The PDK used here is ASAP7 with modified .lib files: the timing, capacitance and power values were changed, while the .lef, .gds and wire RC files are unchanged. All results below are for the modified .lib, and differ from what the original PDK gives.

<file path="src/rtl/tw_half.sv">
// Inverse-path twiddle scaler: divides complex samples by 2^SHIFT with round-half-up,
// behind a 2-stage valid/ready pipeline with frame marking and an inexact-sample counter.
module tw_half #(
    parameter int WIDTH     = 32,
    parameter int SHIFT     = 1,
    parameter int FRAME_LEN = 8,
    parameter int CNT_W     = 16
) (
    input  logic             clk,
    input  logic             rst,
    input  logic [WIDTH-1:0] in,
    input  logic [WIDTH-1:0] j_in,
    input  logic             in_valid,
    output logic             in_ready,
    output logic [WIDTH-1:0] out,
    output logic [WIDTH-1:0] j_out,
    output logic             out_valid,
    input  logic             out_ready,
    output logic             out_last,
    output logic [CNT_W-1:0] inexact_cnt,
    input  logic             cnt_clr
);

    localparam int FW = (FRAME_LEN > 1) ? $clog2(FRAME_LEN) : 1;
    localparam logic [FW-1:0] LAST_BEAT = FW'(FRAME_LEN - 1);
    localparam logic signed [WIDTH:0] HALF = (WIDTH + 1)'(1) << (SHIFT - 1);

    // One extra bit of headroom keeps the rounding add from wrapping at the positive limit.
    function automatic logic [WIDTH-1:0] round_shift(input logic [WIDTH-1:0] x);
        logic signed [WIDTH:0] sum;
        sum = $signed({x[WIDTH-1], x}) + HALF;
        sum = sum >>> SHIFT;
        return sum[WIDTH-1:0];
    endfunction

    logic             s1_valid;
    logic [WIDTH-1:0] s1_re;
    logic [WIDTH-1:0] s1_im;
    logic             s1_inexact;
    logic             s2_inexact;
    logic [FW-1:0]    frame_cnt;
    logic             s2_load;
    logic             in_fire;
    logic             out_fire;
    logic             sample_inexact;

    assign s2_load        = !out_valid || out_ready;
    assign in_ready       = !rst && (!s1_valid || s2_load);
    assign in_fire        = in_valid && in_ready;
    assign out_fire       = out_valid && out_ready;
    assign out_last       = out_valid && (frame_cnt == LAST_BEAT);
    assign sample_inexact = (|in[SHIFT-1:0]) || (|j_in[SHIFT-1:0]);

    always_ff @(posedge clk or posedge rst) begin
        if (rst) begin
            s1_valid   <= 1'b0;
            s1_re      <= '0;
            s1_im      <= '0;
            s1_inexact <= 1'b0;
        end else if (in_fire) begin
            s1_valid   <= 1'b1;
            s1_re      <= round_shift(in);
            s1_im      <= round_shift(j_in);
            s1_inexact <= sample_inexact;
        end else if (s2_load) begin
            s1_valid   <= 1'b0;
        end
    end

    // Output data only changes when a real beat moves in, so a stalled beat stays put.
    always_ff @(posedge clk or posedge rst) begin
        if (rst) begin
            out_valid  <= 1'b0;
            out        <= '0;
            j_out      <= '0;
            s2_inexact <= 1'b0;
        end else if (s2_load) begin
            out_valid <= s1_valid;
            if (s1_valid) begin
                out        <= s1_re;
                j_out      <= s1_im;
                s2_inexact <= s1_inexact;
            end
        end
    end

    always_ff @(posedge clk or posedge rst) begin
        if (rst) begin
            frame_cnt <= '0;
        end else if (out_fire) begin
            frame_cnt <= (frame_cnt == LAST_BEAT) ? '0 : frame_cnt + FW'(1);
        end
    end

    always_ff @(posedge clk or posedge rst) begin
        if (rst) begin
            inexact_cnt <= '0;
        end else if (cnt_clr) begin
            inexact_cnt <= '0;
        end else if (out_fire && s2_inexact && (inexact_cnt != '1)) begin
            inexact_cnt <= inexact_cnt + CNT_W'(1);
        end
    end

endmodule

</file>
<file path="config.mk">
export PLATFORM = asap7
export DESIGN_NAME = tw_half
export DESIGN_NICKNAME = d
export VERILOG_FILES = /design/src/rtl/tw_half.sv
export SDC_FILE = /design/constraint.sdc
export NUM_CORES = 1
export LEC_CHECK = 0
export ABC_AREA = 1
export BUFFER_PORTS_ARGS = -buffer_cell BUFx2_ASAP7_75t_R
export CELL_PAD_IN_SITES_DETAIL_PLACEMENT = 1
export CELL_PAD_IN_SITES_GLOBAL_PLACEMENT = 1
export CORE_MARGIN = 1.5
export CORE_UTILIZATION = 45
export CORNER = WC
export DETAILED_ROUTE_END_ITERATION = 12
export GPL_ROUTABILITY_DRIVEN = 0
export PLACE_DENSITY_LB_ADDON = 0.1
export SLEW_MARGIN = 10
export SYNTH_ARGS = -nofsm -noshare
export SYNTH_HDL_FRONTEND = slang
export SYNTH_SLANG_ARGS = --single-unit
export WC_NLDM_LIB_FILES = /design/modified/asap7sc7p5t_AO_RVT_SS_nldm_211120.lib /design/modified/asap7sc7p5t_INVBUF_RVT_SS_nldm_220122.lib /design/modified/asap7sc7p5t_OA_RVT_SS_nldm_211120.lib /design/modified/asap7sc7p5t_SIMPLE_RVT_SS_nldm_211120.lib /design/modified/asap7sc7p5t_SEQ_RVT_SS_nldm_220123.lib
</file>
<file path="constraint.sdc">
# times in ps, capacitances in fF
create_clock -name clk -period 970 [get_ports clk]
set_clock_uncertainty 20 [all_clocks]
set_input_delay 48.5 -clock clk [delete_from_list [all_inputs] [get_ports clk]]
set_output_delay 48.5 -clock clk [all_outputs]
set_load 2 [all_outputs]
</file>
<file path="asap7_excerpts/config.mk">
# From asap7/config.mk (excerpt)
# The design's config.mk overrides what is set with ?=.
export DONT_USE_CELLS          = *x1p*_ASAP7* *xp*_ASAP7*
export DONT_USE_CELLS          += SDF* ICG*
export IO_PLACER_H             ?= M4
export IO_PLACER_V             ?= M5
export PLACE_DENSITY ?= 0.60
export MIN_ROUTING_LAYER       ?= M2
export MIN_CLK_ROUTING_LAYER   ?= M4
export MAX_ROUTING_LAYER       ?= M7
</file>
<file path="asap7_excerpts/tech.lef">
# From asap7/lef/asap7_tech_1x_201209.lef (excerpt)
LAYER M1
  TYPE ROUTING ;
  DIRECTION VERTICAL ;
  PITCH 0.036 ;
  WIDTH 0.018 ;
END M1
LAYER M2
  TYPE ROUTING ;
  DIRECTION HORIZONTAL ;
  WIDTH 0.018 ;
  PITCH 0.045 0.036 ;
END M2
LAYER M3
  TYPE ROUTING ;
  DIRECTION VERTICAL ;
  PITCH 0.036 ;
  WIDTH 0.018 ;
END M3
LAYER M4
  TYPE ROUTING ;
  DIRECTION HORIZONTAL ;
  PITCH 0.048 ;
  WIDTH 0.024 ;
END M4
LAYER M5
  TYPE ROUTING ;
  DIRECTION VERTICAL ;
  PITCH 0.048 ;
  WIDTH 0.024 ;
END M5
LAYER M6
  TYPE ROUTING ;
  DIRECTION HORIZONTAL ;
  PITCH 0.064 ;
  WIDTH 0.032 ;
END M6
LAYER M7
  TYPE ROUTING ;
  DIRECTION VERTICAL ;
  PITCH 0.064 ;
  WIDTH 0.032 ;
  TYPE ROUTING ;
  DIRECTION VERTICAL ;
END M7
# From asap7/lef/asap7sc7p5t_28_R_1x_220121a.lef (excerpt)
SITE asap7sc7p5t
  CLASS CORE ;
  SIZE 0.054 BY 0.270 ;
END asap7sc7p5t
</file>
<file path="asap7_excerpts/setRC.tcl">
# From asap7/setRC.tcl (excerpt)
# kohm/um and fF/um, for estimates until the routed wires are extracted.
set_layer_rc -layer M2 -resistance 4.62311E-02 -capacitance 1.84542E-01
set_layer_rc -layer M3 -resistance 3.63251E-02 -capacitance 1.53955E-01
set_layer_rc -layer M4 -resistance 2.03083E-02 -capacitance 1.89434E-01
set_layer_rc -layer M5 -resistance 1.93005E-02 -capacitance 1.71593E-01
set_layer_rc -layer M6 -resistance 1.18619E-02 -capacitance 1.76146E-01
set_layer_rc -layer M7 -resistance 1.25311E-02 -capacitance 1.47030E-01
set_wire_rc -signal -resistance 3.23151E-02 -capacitance 1.73323E-01
set_wire_rc -clock -resistance 5.13971E-02 -capacitance 1.44549E-01
</file>
<file path="asap7_excerpts/modified/cells.lib">
/* modified .lib: these are not the original PDK's values */
/* Excerpt of the modified library that the flow read. Cells: for some kinds of gate, the type with
   the most instances after synthesis of run 1. It also covers part of the worst setup path after
   layout of run 1. Some of that path's arcs have their delay table, with only the index points near
   the path's slews and loads. Further tables are examples, with their first few index points only.
   Units and nominal conditions, the same in each file, are given once. Other cells, attributes and
   tables are omitted. */
/* /design/modified/asap7sc7p5t_AO_RVT_SS_nldm_211120.lib (modified) */
library (asap7sc7p5t_AO_RVT_SS_nldm_211120) {
  delay_model : table_lookup;
  capacitive_load_unit (1,ff);
  leakage_power_unit : "1pW";
  time_unit : "1ps";
  voltage_unit : "1V";
  input_threshold_pct_fall : 50;
  input_threshold_pct_rise : 50;
  nom_voltage : 0.63;
  output_threshold_pct_fall : 50;
  output_threshold_pct_rise : 50;
  slew_lower_threshold_pct_fall : 10;
  slew_lower_threshold_pct_rise : 10;
  slew_upper_threshold_pct_fall : 90;
  slew_upper_threshold_pct_rise : 90;
  lu_table_template (delay_template_7x7_x1) {
    variable_1 : input_net_transition;
    variable_2 : total_output_net_capacitance;
  }
  cell (AO21x1_ASAP7_75t_R) {
    area : 0.08748;
    leakage_power () {
      value : 1260.5;
    }
    pin (Y) {
      direction : output;
      function : "(A1 * A2) + (B)";
      timing () {
        related_pin : "A1";
        timing_sense : positive_unate;
        timing_type : combinational;
        cell_fall (delay_template_7x7_x1) {
          index_1 ("40, 80");
          index_2 ("1.44, 2.88, 5.76");
          values ( \
            "55.2825, 65.1394, 83.1763", \
            "66.5379, 76.6481, 94.999" \
          );
        }
      }
    }
    pin (A1) {
      direction : input;
      capacitance : 0.653423;
    }
    pin (A2) {
      direction : input;
      capacitance : 0.67088;
    }
    pin (B) {
      direction : input;
      capacitance : 0.672009;
    }
  }
}
/* /design/modified/asap7sc7p5t_INVBUF_RVT_SS_nldm_220122.lib (modified) */
library (asap7sc7p5t_INVBUF_RVT_SS_nldm_211120) {
  lu_table_template (delay_template_7x7_x1) {
    variable_1 : input_net_transition;
    variable_2 : total_output_net_capacitance;
  }
  cell (BUFx2_ASAP7_75t_R) {
    area : 0.0729;
    leakage_power () {
      value : 1999.05;
    }
    pin (Y) {
      direction : output;
      function : "A";
      timing () {
        related_pin : "A";
        timing_sense : positive_unate;
        timing_type : combinational;
        cell_fall (delay_template_7x7_x1) {
          index_1 ("160, 320");
          index_2 ("11.52, 23.04, 46.08");
          values ( \
            "133.454, 173.223, 251.655", \
            "162.498, 202.42, 281.26" \
          );
        }
      }
    }
    pin (A) {
      direction : input;
      capacitance : 0.54702;
    }
  }
  cell (INVx1_ASAP7_75t_R) {
    area : 0.04374;
    leakage_power () {
      value : 516.225;
    }
    pin (Y) {
      direction : output;
      function : "!A";
    }
    pin (A) {
      direction : input;
      capacitance : 0.625067;
    }
  }
  cell (INVx4_ASAP7_75t_R) {
    area : 0.08748;
    pin (Y) {
      direction : output;
      function : "!A";
      timing () {
        related_pin : "A";
        timing_sense : negative_unate;
        timing_type : combinational;
        cell_fall (delay_template_7x7_x1) {
          index_1 ("80, 160");
          index_2 ("46.08, 92.16, 184.32");
          values ( \
            "81.1255, 131.358, 232.404", \
            "108.832, 160.018, 261.812" \
          );
        }
      }
    }
    pin (A) {
      direction : input;
      capacitance : 2.34462;
    }
  }
}
/* /design/modified/asap7sc7p5t_OA_RVT_SS_nldm_211120.lib (modified) */
library (asap7sc7p5t_OA_RVT_SS_nldm_211120) {
  lu_table_template (delay_template_7x7_x1) {
    variable_1 : input_net_transition;
    variable_2 : total_output_net_capacitance;
  }
  cell (OAI21x1_ASAP7_75t_R) {
    area : 0.11664;
    leakage_power () {
      value : 1317.35;
    }
    pin (Y) {
      direction : output;
      function : "(!A1 * !A2) + (!B)";
      timing () {
        related_pin : "A1";
        timing_sense : negative_unate;
        timing_type : combinational;
        cell_rise (delay_template_7x7_x1) {
          index_1 ("80, 160, 320");
          index_2 ("0.72, 1.44");
          values ( \
            "30.2633, 37.0748", \
            "38.9175, 48.0374", \
            "50.557, 62.2915" \
          );
        }
      }
    }
    pin (A1) {
      direction : input;
      capacitance : 1.02824;
    }
    pin (A2) {
      direction : input;
      capacitance : 0.874367;
    }
    pin (B) {
      direction : input;
      capacitance : 1.16756;
    }
  }
}
/* /design/modified/asap7sc7p5t_SIMPLE_RVT_SS_nldm_211120.lib (modified) */
library (asap7sc7p5t_SIMPLE_RVT_SS_nldm_211120) {
  lu_table_template (delay_template_7x7_x1) {
    variable_1 : input_net_transition;
    variable_2 : total_output_net_capacitance;
  }
  power_lut_template (power_template_7x7_x1) {
    variable_1 : input_transition_time;
    variable_2 : total_output_net_capacitance;
  }
  cell (AND2x2_ASAP7_75t_R) {
    area : 0.08748;
    leakage_power () {
      value : 2190.71;
    }
    pin (Y) {
      direction : output;
      function : "(A * B)";
      timing () {
        related_pin : "A";
        timing_sense : positive_unate;
        timing_type : combinational;
        cell_rise (delay_template_7x7_x1) {
          index_1 ("5, 10");
          index_2 ("1.44, 2.88");
          values ( \
            "27.1983, 32.6519", \
            "28.5689, 34.0198" \
          );
        }
      }
    }
    pin (A) {
      direction : input;
      capacitance : 0.438546;
    }
    pin (B) {
      direction : input;
      capacitance : 0.48058;
    }
  }
  cell (NAND2x1_ASAP7_75t_R) {
    area : 0.08748;
    leakage_power () {
      value : 887.313;
    }
    pin (Y) {
      direction : output;
      function : "(!A) + (!B)";
      timing () {
        related_pin : "A";
        timing_sense : negative_unate;
        timing_type : combinational;
        cell_rise (delay_template_7x7_x1) {
          index_1 ("5, 10");
          index_2 ("0.72, 1.44");
          values ( \
            "14.3414, 18.8888", \
            "15.9167, 20.5032" \
          );
        }
      }
      internal_power () {
        related_pin : "B";
        rise_power (power_template_7x7_x1) {
          index_1 ("5, 10, 20");
          index_2 ("0.72, 1.44");
          values ( \
            "0.170317, 0.175645", \
            "0.163323, 0.169993", \
            "0.157891, 0.161489" \
          );
        }
      }
    }
    pin (A) {
      direction : input;
      capacitance : 1.10988;
    }
    pin (B) {
      direction : input;
      capacitance : 1.10933;
    }
  }
  cell (NOR2x1_ASAP7_75t_R) {
    area : 0.08748;
    leakage_power () {
      value : 1339;
    }
    pin (Y) {
      direction : output;
      function : "(!A * !B)";
      timing () {
        related_pin : "A";
        timing_sense : negative_unate;
        timing_type : combinational;
        cell_fall (delay_template_7x7_x1) {
          index_1 ("20, 40, 80");
          index_2 ("1.44, 2.88");
          values ( \
            "21.5404, 28.8186", \
            "28.9118, 36.6794", \
            "39.6583, 50.1802" \
          );
        }
      }
      internal_power () {
        related_pin : "B";
        rise_power (power_template_7x7_x1) {
          index_1 ("5, 10");
          index_2 ("0.72, 1.44");
          values ( \
            "0.128925, 0.130802", \
            "0.125469, 0.127719" \
          );
        }
      }
    }
    pin (A) {
      direction : input;
      capacitance : 0.864989;
    }
    pin (B) {
      direction : input;
      capacitance : 0.879202;
    }
  }
  cell (TIEHIx1_ASAP7_75t_R) {
    area : 0.04374;
    leakage_power () {
      value : 0.722253;
    }
    pin (H) {
      direction : output;
      function : "1";
    }
  }
  cell (XOR2x2_ASAP7_75t_R) {
    area : 0.16038;
    leakage_power () {
      value : 2336.99;
    }
    pin (Y) {
      direction : output;
      function : "(A * !B) + (!A * B)";
      timing () {
        related_pin : "A";
        timing_sense : positive_unate;
        timing_type : combinational;
        when : "!B";
        cell_rise (delay_template_7x7_x1) {
          index_1 ("5, 10");
          index_2 ("1.44, 2.88, 5.76");
          values ( \
            "36.9321, 43.7584, 55.5202", \
            "38.5606, 45.3723, 57.1257" \
          );
        }
      }
    }
    pin (A) {
      direction : input;
      capacitance : 1.1099;
    }
    pin (B) {
      direction : input;
      capacitance : 1.18051;
    }
  }
}
/* /design/modified/asap7sc7p5t_SEQ_RVT_SS_nldm_220123.lib (modified) */
library (asap7sc7p5t_SEQ_RVT_SS_nldm_220123) {
  lu_table_template (delay_template_7x7) {
    variable_1 : input_net_transition;
    variable_2 : total_output_net_capacitance;
  }
  power_lut_template (passive_power_template_7x1) {
    variable_1 : input_transition_time;
  }
  cell (DFFASRHQNx1_ASAP7_75t_R) {
    area : 0.37908;
    leakage_power () {
      value : 3243.56;
    }
    pin (QN) {
      direction : output;
      function : "IQN";
      timing () {
        related_pin : "CLK";
        timing_sense : non_unate;
        timing_type : rising_edge;
        cell_rise (delay_template_7x7) {
          index_1 ("20, 40");
          index_2 ("1.44, 2.88, 5.76");
          values ( \
            "106.95, 123.126, 149.903", \
            "115.256, 131.429, 158.215" \
          );
        }
      }
    }
    pin (CLK) {
      direction : input;
      capacitance : 0.507759;
      internal_power () {
        when : "(!D * !RESETN * !SETN * !QN)";
        rise_power (passive_power_template_7x1) {
          index_1 ("5, 10, 20");
          values ( \
            "0.203777, 0.202268, 0.199878" \
          );
        }
      }
    }
    pin (D) {
      direction : input;
      capacitance : 0.617539;
    }
    pin (RESETN) {
      direction : input;
      capacitance : 0.823709;
    }
    pin (SETN) {
      direction : input;
      capacitance : 1.2009;
    }
    ff (IQN,IQNN) {
      clear : "!SETN";
      clocked_on : "CLK";
      next_state : "!D";
      preset : "!RESETN";
    }
  }
}
</file>
# results with the modified .lib
[After elaboration in Yosys (flattened, before gate mapping)]
Index checks and enable logic that the tools add are counted.
Storage, ports and cells
  bits in registers: 151
  input bits: 69
  output and inout port bits: 83
  logic and storage cells: 36
Operators by class
  add/subtract/negate cells: 4
  eq/ne operators: 2
  mux-type cells: 5
  reduce and logical (&&, ||, !) cells: 15
Operators with widths (count)
  32-bit by 2-bit adder with 33-bit output (second input constant): 2
  16-bit 2-to-1 mux: 2
  16-bit by 1-bit adder with 16-bit output (second input constant): 1
  16-bit != test (second input constant): 1
  1-bit logical AND: 6
  2-bit nonzero test: 2
  3-bit by 1-bit adder with 3-bit output (second input constant): 1
  3-bit equality test (second input constant): 1
  1-bit logical NOT: 3
  1-bit logical OR: 3
  3-bit 2-to-1 mux: 1
  1-bit 2-to-1 mux: 2
  2-bit AND reduction: 1

[Depth between registers and ports, before layout]
Gate-level depths: netlist of run 1.
  word-level depth: 6
  depth in mapped cells: 8

[Worst setup path before layout of run 1]
OpenSTA, ideal clock, no wires.
  path kind: reg2reg
  from: register inexact_cnt[1]
  to: register inexact_cnt[3]
  arrival time: 453.6 ps
  data required time: 908.1 ps
  setup slack: 454.5 ps
  stages on the path, launching flop included: 9
  buffers on the path: 1
  clock period less this slack: 515.5 ps
  path through: DFFASRHQNx1 -> NOR2x2 -> NAND2x2 -> NOR2x2 -> INVx3 -> OAI21x1 -> BUFx12f -> OAI21x1 -> NOR2x2
On the way
  cells in the longest elaborated chain, start to end: 3
  elaborated cells on any way between the ends: 6
Ends and longest elaborated chain
  from (decl): line 20  | output logic [CNT_W-1:0] inexact_cnt,
  from (signal assigned): line 101  | inexact_cnt <= inexact_cnt + CNT_W'(1);
  16-bit by 1-bit adder with 16-bit output or 16-bit != test (tied branches): line 101, 100
  16-bit 2-to-1 mux or 1-bit logical AND (tied branches): line 100  | end else if (out_fire && s2_inexact && (inexact_cnt != '1)) begin
  16-bit 2-to-1 mux or 2-bit nonzero test (tied branches)
Parallel ways exist; a longest one is shown, timed or not. The select of a mux whose other input is x is not followed.
A chain may end at the register's enable or synchronous reset.

[Worst setup path after layout of run 1]
  from: register out_valid
  to: register s1_re[17]
On the way
  cells in the longest elaborated chain, start to end: 5
Ends and longest elaborated chain
  from (decl): line 17  | output logic out_valid,
  from (signal assigned): line 78  | out_valid <= s1_valid;
  1-bit logical NOT: line 47  | assign s2_load = !out_valid || out_ready;
  1-bit logical OR: line 47
  1-bit logical OR: line 48  | assign in_ready = !rst && (!s1_valid || s2_load);
  1-bit logical AND: line 48
  1-bit logical AND: line 49  | assign in_fire = in_valid && in_ready;
  to (signal assigned): line 62  | s1_re <= round_shift(in);
  to (decl): line 37  | logic [WIDTH-1:0] s1_re;
Every way passes these cells.

[The excerpt's cells in the synthesized netlist of run 1]
Instances and area
  NOR2x1: count 169, total area 14.784 µm²
  INVx1: count 167, total area 7.305 µm²
  NAND2x1: count 156, total area 13.647 µm²
  DFFASRHQNx1: count 151, total area 57.241 µm²
  AO21x1: count 105, total area 9.185 µm²
  OAI21x1: count 95, total area 11.081 µm²
  AND2x2: count 41, total area 3.587 µm²
  BUFx2: count 18, total area 1.312 µm²
  XOR2x2: count 13, total area 2.085 µm²
  TIEHIx1: count 1, total area 0.044 µm²
  types not in the excerpt (19): count 142, total area 17.394 µm²
  all cells: count 1058, total area 137.664 µm²

[Cell delays on the worst setup path of the routed design of run 1]
With extracted wires. A load is pins plus wire; the timer also models wire resistance, so a delay can differ from the table's value at that load.
Launch
  path kind: reg2reg
  clock arrival at the launching flip-flop: 191.5 ps
Arc by arc
  DFFASRHQNx1: arc CLK->QN, edge in and out rise->rise, wire delay to the input 0.0 ps, input slew 37.5 ps, fanout 3, load 3.08 fF, cell delay 132.1 ps
  NOR2x1: arc A->Y, edge in and out rise->fall, wire delay to the input 0.2 ps, input slew 78.6 ps, fanout 2, load 1.71 fF, cell delay 41.2 ps
  AO21x1: arc A1->Y, edge in and out fall->fall, wire delay to the input 0.2 ps, input slew 40.6 ps, fanout 2, load 3.17 fF, cell delay 67.0 ps
  NOR2x2: arc B->Y, edge in and out fall->rise, wire delay to the input 0.2 ps, input slew 49.7 ps, fanout 15, load 18.78 fF, cell delay 79.8 ps
  INVx4: arc A->Y, edge in and out rise->fall, wire delay to the input 7.5 ps, input slew 155.5 ps, fanout 60, load 66.55 fF, cell delay 116.9 ps
  BUFx2: arc A->Y, edge in and out fall->fall, wire delay to the input 14.5 ps, input slew 197.3 ps, fanout 10, load 11.60 fF, cell delay 139.2 ps
  OAI21x1: arc A1->Y, edge in and out fall->rise, wire delay to the input 2.6 ps, input slew 101.6 ps, fanout 1, load 0.73 fF, cell delay 32.7 ps
  BUFx2: arc A->Y, edge in and out rise->rise, wire delay to the input 0.1 ps, input slew 39.8 ps, fanout 1, load 0.85 fF, cell delay 48.6 ps
At the end point
  arrival time: 874.4 ps
  data required time: 1103.4 ps
  setup slack: 229.0 ps

# results with the modified .lib
==> results.json, run 1 <==
{
  "nFillCells": 2451,
  "crit_fanout": 60,
  "synth_common_cells": "169 x NOR2x1, 167 x INVx1, 156 x NAND2x1",
  "power.share.clock": 0.348,
  "comb_power_share": 0.321,
  "synth_warnings": 1,
  "drc": 0,
  "switching_share": 0.322,
  "worstPathArrival_ps": 874,
  "critPathKind": "reg2reg",
  "final_hold_viol_count": 0,
  "end_kind": "flop",
  "leakage_nw": 1630,
  "yosysSeqAreaShare": 0.416,
  "status": "complete, no violations",
  "row_count": 64,
  "numCtsBuffers": 17,
  "first_global_vias": 11200,
  "ir_worst_vdd_mv": 1.27,
  "drv_slew": 0,
  "final_util": 0.613,
  "synth_cell_types": 29,
  "min_period_over_period": 0.764,
  "io_buffers": 151,
  "cts_sinks": 151,
  "rsz0062_at_grt": "no",
  "cts_tree": "done",
  "clkTransAtPathRegs_ps": 39,
  "dr.pass1.iters": 4,
  "syn_area_per_cell_um2": 0.130,
  "viasPerCell": 6.25,
  "syn2layout_area_growth_pct": 34.1,
  "synth_area_leaders": "DFFASRHQNx1 42%, NOR2x1 11%, NAND2x1 9.9%",
  "die_x_um": 20.5,
  "fmax_mhz": 1350,
  "rr_worst_depth": 7,
  "final_nets": 1724,
  "grt_use_total": 0.106,
  "grt_pass1_wl_um": 5680,
  "wl_per_cell_um": 1.99,
  "gr-total-overflow": 0,
  "p_seq_frac": 0.330,
  "ant_nets": 0,
  "power_density_mw_per_mm2": 2770,
  "synth_ff_type": "DFFASRHQNx1",
  "die_h_um": 20.5,
  "clk_latency_ps": 193,
  "initial_utilization": 0.457,
  "max-cap-violations": 0,
  "synth_top_cell_area_share": 0.416,
  "htree_num_levels": 4,
  "antenna_cells": 0,
  "slew_headroom": 0.159,
  "synthArstFlopShare": 1.00,
  "power.internal_uw": 345,
  "io_pins": 152,
  "worstHoldPathCells": 7,
  "grt_max_degree": 84,
  "fin_crit_ps": 741,
  "worst_slew_pin_slew_ps": 269,
  "synth_area_um2": 138,
  "cts_max_path_buffers": 2,
  "drt-initial-drc-count": 255,
  "core_um2": 301,
  "critPathLaunchType": "flop",
  "final.setup.tns_ps": 0,
  "dr_total_vias": 11200,
  "dp_hpwl_um": 2340,
  "synth_area_leader_cell": "DFFASRHQNx1",
  "p_switching_uw": 165,
  "cp.required_ps": 1103,
  "dieArea_um2": 420,
  "ys_ff_latch": 151,
  "holdCritPathClass": "in2reg",
  "postSynthCellCount": 1058,
  "drive_above_1_share": 0.358,
  "r2r_slack_ps": 229,
  "setup_viol": 0,
  "synth_most_common_cell": "NOR2x1",
  "root_buffer": "BUFx4",
  "drt-total-wl_um": 3570
}
-- routing by layer --
| layer | GRT usage | vias to the layer above | wire (µm) | part of all wire |
|---|---|---|---|---|
| M1 | - | 4329 | - | - |
| M2 | 0.249 | 6236 | 1410 | 0.40 |
| M3 | 0.217 | 568 | 1740 | 0.49 |
| M4 | 0.0275 | 91 | 312 | 0.087 |
| M5 | 0.0216 | 0 | 100 | 0.028 |
| M6 | 0 | 0 | 0 | 0 |
| M7 | 0 | - | 0 | 0 |
-- worst max-delay path, stage by stage (launching register included) --
cell         delay [ps]
DFFASRHQNx1         132
NOR2x1               41
AO21x1               67
NOR2x2               80
INVx4               117
BUFx2               139
OAI21x1              33
BUFx2                49
-- path summary, 6_finish.rpt --
kind,start,endpoint
setup / recovery,out_valid,s1_re[17]
hold / removal,in[31],s1_re[31]
setup reg to reg,out_valid,s1_re[17]
hold reg to reg,s1_im[7],s1_im[7]
max in group asynchronous,rst,s1_im[21]
min in group asynchronous,rst,frame_cnt[0]
-- power by group through the flow --
stage          Sequential (mW)  Combinational (mW)  Clock, mW
5_1_grt                  0.170               0.173      0.185
2_1_floorplan            0.171              0.0978          0
4_1_cts                  0.169               0.163      0.180
6_report                 0.169               0.164      0.178
3_5_place_dp             0.172               0.139          0
3_3_place_gp             0.172               0.138          0
-- kinds of logic after synthesis --
| group | after synthesis | synth area share |
|---|---|---|
| flip-flops | 151 | 0.416 |
| other | 1 | 0.000318 |
| buffers and inverters | 207 | 0.0796 |
| XOR/XNOR | 25 | 0.0291 |
| AND/OR/NAND/NOR | 437 | 0.296 |
| AO/OA/AOI/OAI | 237 | 0.179 |
-- through the flow --
| stage | setup slack (ps) | power [mW] | cell area, µm² | std cells | hold slack [ps] |
|---|---|---|---|---|---|
| after floorplan | 122 | 0.269 | 144 | 1208 | 30.7 |
| after global placement | 286 | 0.309 | 157 | 1462 | 80.9 |
| after detailed placement | 280 | 0.311 | 157 | 1462 | 81.2 |
| after CTS | 230 | 0.512 | 184 | 1792 | -45.5 |
| after global routing | 196 | 0.528 | 185 | 1795 | 7.20 |
| final | 229 | 0.511 | 185 | 1795 | 13.0 |
-- layout by cell type (no fill, tap or decap), drive strengths merged --
cell type | netlist | final
AND3 | 32 | 32
INV | 174 | 181
XNOR2 | 12 | 12
AND2 | 41 | 41
XOR2 | 13 | 13
OAI22 | 9 | 9
NAND3 | 19 | 19
DFFASRHQN | 151 | 151
OA31 | 1 | 1
TIEHI | 1 | 151
OA21 | 18 | 18
AND4 | 3 | 3
NOR3 | 6 | 6
OAI21 | 95 | 95
CKINVDC | 0 | 1
BUF | 33 | 484
NOR2 | 179 | 179
AOI21 | 8 | 8
AO21 | 106 | 106
NAND2 | 157 | 157
-- cell type report --
cell class,instances,area [µm²],share of cell area
multi-input cells,699,69.4,0.376
flip-flops and latches,151,57.2,0.310
repair buffers,461,34.0,0.184
inverters,174,7.80,0.0422
tie cells,151,6.60,0.0358
clock buffers,23,4.94,0.0268
well taps,128,3.73,0.0202
clock inverters,8,0.904,0.00490
-- flip-flops by register name, indices dropped and copies added, names as in the netlist --
register     cells
j_out           32
out             32
s1_im           32
s1_re           32
inexact_cnt     16
frame_cnt        3
out_valid        1
s1_inexact       1
s1_valid         1
s2_inexact       1
-- repair_timing --
item | CTS | global route
endpoints found under the hold margin | 138 | 9
hold buffers | 299 | 3
setup buffers | 0 | 0
Note: power is estimated with default switching activity, not from simulation.
==> run 2, diff against run 1 <==
CORE_UTILIZATION = 42   (was 45)
clock period = 635 ps   (was 970 ps; I/O delays follow)
# results with the modified .lib
==> results.json, run 2 (synthesis gave the netlist of run 1 again) <==
{
  "drv_slew": 0,
  "slew_headroom": 0.253,
  "m4_length_um": 252,
  "p_seq_frac": 0.333,
  "power.internal_uw": 517,
  "core_um2": 322,
  "drc": 0,
  "critPathSlowestCell": "DFFASRHQNx1",
  "comb_power_share": 0.332,
  "dieArea_um2": 445,
  "switching_share": 0.330,
  "dr_total_vias": 11300,
  "root_buffer": "BUFx4",
  "fmax_mhz": 1650,
  "antenna_cells": 0,
  "power.share.clock": 0.335,
  "slowest_delay_ps": 116,
  "final_nets": 1752,
  "viasPerCell": 6.18,
  "placed_cells": 1471,
  "min_period_over_period": 0.954,
  "status": "complete, no violations",
  "grt_pass1_wl_um": 5720,
  "rsz0062_at_grt": "no",
  "cts_tree": "done",
  "die_h_um": 21.1,
  "initial_utilization": 0.427,
  "worstPathArrival_ps": 744,
  "critPathTopFamily": "buffers and inverters",
  "drt-total-wl_um": 3620,
  "layout_commonest_cell": "BUFx2",
  "holdCritPathClass": "in2reg",
  "grt_use_total": 0.0984,
  "final.setup.tns_ps": 0,
  "htree_num_levels": 4,
  "die_x_um": 21.1,
  "ir_worst_vdd_mv": 1.76,
  "dp_hpwl_um": 2460,
  "wl_m2_um": 1460,
  "worstPathCellList": "INVx1 -> AO21x2 -> NOR2x2 -> INVx4 -> BUFx6f -> NAND2x1 -> OAI21x1 -> BUFx2 -> INVx1 -> BUFx2",
  "grt_max_degree": 88,
  "wl_per_cell_um": 1.98,
  "drive_above_1_share": 0.370,
  "cp.buffers_inverters": 6,
  "clkTransAtPathRegs_ps": 40,
  "cts_sinks": 151,
  "fin_cells": 1828,
  "p_switching_uw": 256,
  "first_global_vias": 11100,
  "fin_crit_ps": 606,
  "critPathLaunchType": "flop",
  "cp.required_ps": 774,
  "numCtsBuffers": 17,
  "layout_common_cells": "475 x BUFx2, 169 x NOR2x1, 166 x INVx1",
  "cts_max_path_buffers": 2,
  "critPathKind": "reg2reg",
  "setup_viol": 0,
  "dr.pass1.iters": 4,
  "ant_nets": 0,
  "dr_wl_m3_um": 1780,
  "power_density_mw_per_mm2": 4120,
  "io_pins": 152,
  "syn2layout_area_growth_pct": 36.5,
  "io_buffers": 151,
  "crit_fanout": 28,
  "clk_latency_ps": 196,
  "row_count": 66,
  "final_hold_viol_count": 0,
  "gr-total-overflow": 0,
  "worst_slew_pin_slew_ps": 239,
  "end_kind": "flop",
  "leakage_nw": 1680,
  "drt-initial-drc-count": 170,
  "max-cap-violations": 0
}
## run 2: changes by cell type in the layout (fill, tap and decap cells not counted), sizes merged
cell	before	now
BUF	484	508
CKINVDC	1	2
INV	181	185
## run 2: worst paths after layout
path                                startpoint             end  slack, ps  cells past startpoint
worst min-delay path                     in[4]       s1_re[20]         11                      8
worst min register to register  inexact_cnt[2]  inexact_cnt[2]         97                      1
worst max-delay path                  s1_valid       s1_re[10]         29                     10
max in group asynchronous                  rst       s1_im[27]        329                      8
min in group asynchronous                  rst       j_out[19]         16                      6
worst max register to register        s1_valid       s1_re[10]         29                     10
## run 2: stage by stage
step	cell area, µm²	worst slack (ps)	total power [mW]	utilization	hold slack [ps]
floorplan	144	120	0.409	-	13.9
finish	188	29.3	0.774	0.583	11.1
detailed placement	158	68.4	0.476	0.489	68.8
global placement	158	84.9	0.474	0.489	68.1
CTS	186	5.47	0.774	0.576	-96.9
global route	188	16.7	0.803	0.583	1.38
## run 2: power by group through the flow
stage	registers [mW]	logic, mW	clock network, mW
final	0.258	0.257	0.259
after global placement	0.262	0.212	0
after detailed placement	0.263	0.214	0
after global routing	0.260	0.272	0.271
after floorplan	0.260	0.149	0
after CTS	0.258	0.253	0.263
## run 2: area by class of cell
type,count,area [µm²]
tie,151,6.60
timing repair buffer,488,37.0
inverter,174,7.86
clock inverter,12,1.49
multi-input combinational,699,69.4
fill,2572,134
sequential,151,57.2
tap,132,3.85
timing repair inverter,1,0.0583
clock buffer,20,4.36
## run 2: metal layers
metal / GRT usage / part of all wire / vias up
M5: 0.0268 / 0.032 / 2
M2: 0.227 / 0.40 / 6285
M1: - / - / 4386
M4: 0.0267 / 0.070 / 107
M7: 0.000626 / 0.00055 / -
M6: 0.000413 / 0.00028 / 2
M3: 0.199 / 0.49 / 508
## run 2: worst register-to-register path, stage delays in order (launching register included)
cell and delay [ps]:
DFFASRHQNx1 116, INVx1 29, AO21x2 72, NOR2x2 39
INVx4 51, BUFx6f 97, NAND2x1 33, OAI21x1 20
BUFx2 44, INVx1 12, BUFx2 36
## run 2: what timing repair did
item / CTS / global route
hold buffers: 302 / 19
setup buffers: 1 / 0
gates cloned: 1 / 0
endpoints found under the setup margin: 1 / 4
endpoints found under the hold margin: 168 / 12
==> run 3, diff against run 2 <==
CAP_MARGIN = 5   (was not set)
CORE_UTILIZATION = 45   (was 42)
PLACE_DENSITY = 0.81   (was not set)
PLACE_DENSITY_LB_ADDON = not set   (was 0.1)
clock period = 760 ps   (was 635 ps; I/O delays follow)
# results with the modified .lib
==> results.json, run 3 (synthesis gave the netlist of run 1 again) <==
{
  "status": "complete, no violations",
  "cts_sinks": 151,
  "antenna_cells": 0,
  "dieArea_um2": 420,
  "io_pins": 152,
  "dr_total_vias": 11600,
  "drive_above_1_share": 0.366,
  "io_buffers": 151,
  "final_nets": 1744,
  "p_switching_uw": 219,
  "clkTransAtPathRegs_ps": 40,
  "die_x_um": 20.5,
  "first_global_vias": 11400,
  "crit_fanout": 35,
  "worst_slew_pin_slew_ps": 253,
  "comb_power_share": 0.333,
  "min_period_over_period": 0.957,
  "worstPathCellList": "NOR2x1 -> AO21x1 -> INVx2 -> BUFx2",
  "die_h_um": 20.5,
  "ir_worst_vdd_mv": 1.66,
  "drv_slew": 0,
  "numCtsBuffers": 17,
  "wl_m2_um": 1340,
  "cp.required_ps": 702,
  "fin_crit_ps": 728,
  "syn2layout_area_growth_pct": 36.0,
  "clk_latency_ps": 197,
  "layout_common_cells": "471 x BUFx2, 169 x NOR2x1, 166 x INVx1",
  "m4_length_um": 340,
  "final_util": 0.621,
  "rr_worst_depth": 10,
  "cts_tree": "done",
  "ant_nets": 0,
  "reg2reg_from": "out_valid",
  "postCtsSetupRepairBufs": 0,
  "root_buffer": "BUFx4",
  "slowest_delay_ps": 135,
  "layout_commonest_cell": "BUFx2",
  "critPathLaunchType": "flop",
  "r2r_slack_ps": 70,
  "drt-initial-drc-count": 222,
  "crit_start": "out_valid",
  "power.internal_uw": 432,
  "timing.rr.end": "s1_im[14]",
  "p_seq_frac": 0.330,
  "row_count": 64,
  "drc": 0,
  "worstPathArrival_ps": 670,
  "rsz0062_at_grt": "no",
  "end_kind": "primary output",
  "critPathSlowestCell": "DFFASRHQNx1",
  "power_uw": 652,
  "worstHoldPathCells": 7,
  "grt_pass1_wl_um": 5980,
  "dp_hpwl_um": 2370,
  "critPathCapture": "in_ready",
  "core_um2": 301,
  "initial_utilization": 0.457,
  "hp-start": "j_in[26]",
  "drt-total-wl_um": 3890,
  "dr_wl_m3_um": 2090,
  "power_density_mw_per_mm2": 3480,
  "slew_headroom": 0.211,
  "cts_max_path_buffers": 2,
  "setup_viol": 0,
  "final.setup.tns_ps": 0,
  "viasPerCell": 6.40,
  "wl_per_cell_um": 2.14,
  "grt_use_total": 0.113,
  "critPathKind": "reg2out",
  "holdCritPathClass": "in2reg",
  "dr.pass1.iters": 4,
  "htree_num_levels": 4,
  "fmax_mhz": 1370,
  "gr-total-overflow": 0,
  "grt_max_degree": 96,
  "max-cap-violations": 0,
  "final_hold_viol_count": 0,
  "switching_share": 0.336,
  "power.share.clock": 0.337,
  "leakage_nw": 1670
}
-- run 3: worst min-delay path by stage --
stage	endpoint
2_1_floorplan	inexact_cnt[2]
3_3_place_gp	s1_inexact
3_5_place_dp	s1_inexact
4_1_cts	s1_re[3]
5_1_grt	s1_im[5]
6_report	s1_im[25]
-- run 3: worst max-delay path, delay by kind of cell, from the launching register on --
family | cells | cell delay [ps]
AND/OR/NAND/NOR | 1 | 41
flip-flops | 1 | 135
AO/OA/AOI/OAI | 1 | 67
buffers and inverters | 2 | 218
-- run 3: cell type report --
| class | instances | area, µm² |
|---|---|---|
| Clock buffer | 20 | 4.36 |
| Clock inverter | 11 | 1.47 |
| Fill cell | 2428 | 114 |
| Inverter | 174 | 7.83 |
| Multi-Input combinational cell | 699 | 69.4 |
| Sequential cell | 151 | 57.2 |
| Tap cell | 128 | 3.73 |
| Tie cell | 151 | 6.60 |
| Timing Repair Buffer | 481 | 36.6 |
-- run 3: what timing repair did --
| action | CTS | global route |
|---|---|---|
| hold buffers | 301 | 18 |
| endpoints found under the hold margin | 181 | 10 |
| endpoints found under the setup margin | 0 | 0 |
-- run 3: stage by stage --
stage          worst slack (ps)  hold WS [ps]  instances  area [µm²]
2_1_floorplan               245          20.2       1208         144
3_3_place_gp                142          78.4       1462         157
3_5_place_dp                133          79.7       1462         157
4_1_cts                    37.5         -84.2       1794         185
5_1_grt                    7.46         0.625       1815         187
6_report                   32.3          7.00       1815         187
-- run 3: per-layer routing --
metal | GRT usage | part of all wire | up-vias
M1 | - | - | 4369
M2 | 0.237 | 0.34 | 6490
M3 | 0.255 | 0.54 | 645
M4 | 0.0287 | 0.087 | 118
M5 | 0.0232 | 0.030 | 0
M6 | 0 | 0 | 0
M7 | 0 | 0 | -
-- run 3: power groups by stage --
stage          registers [mW]  clock network (mW)  logic (mW)
3_5_place_dp            0.219                   0       0.178
2_1_floorplan           0.217                   0       0.125
3_3_place_gp            0.219                   0       0.176
5_1_grt                 0.217               0.228       0.228
6_report                0.215               0.220       0.217
4_1_cts                 0.215               0.222       0.211
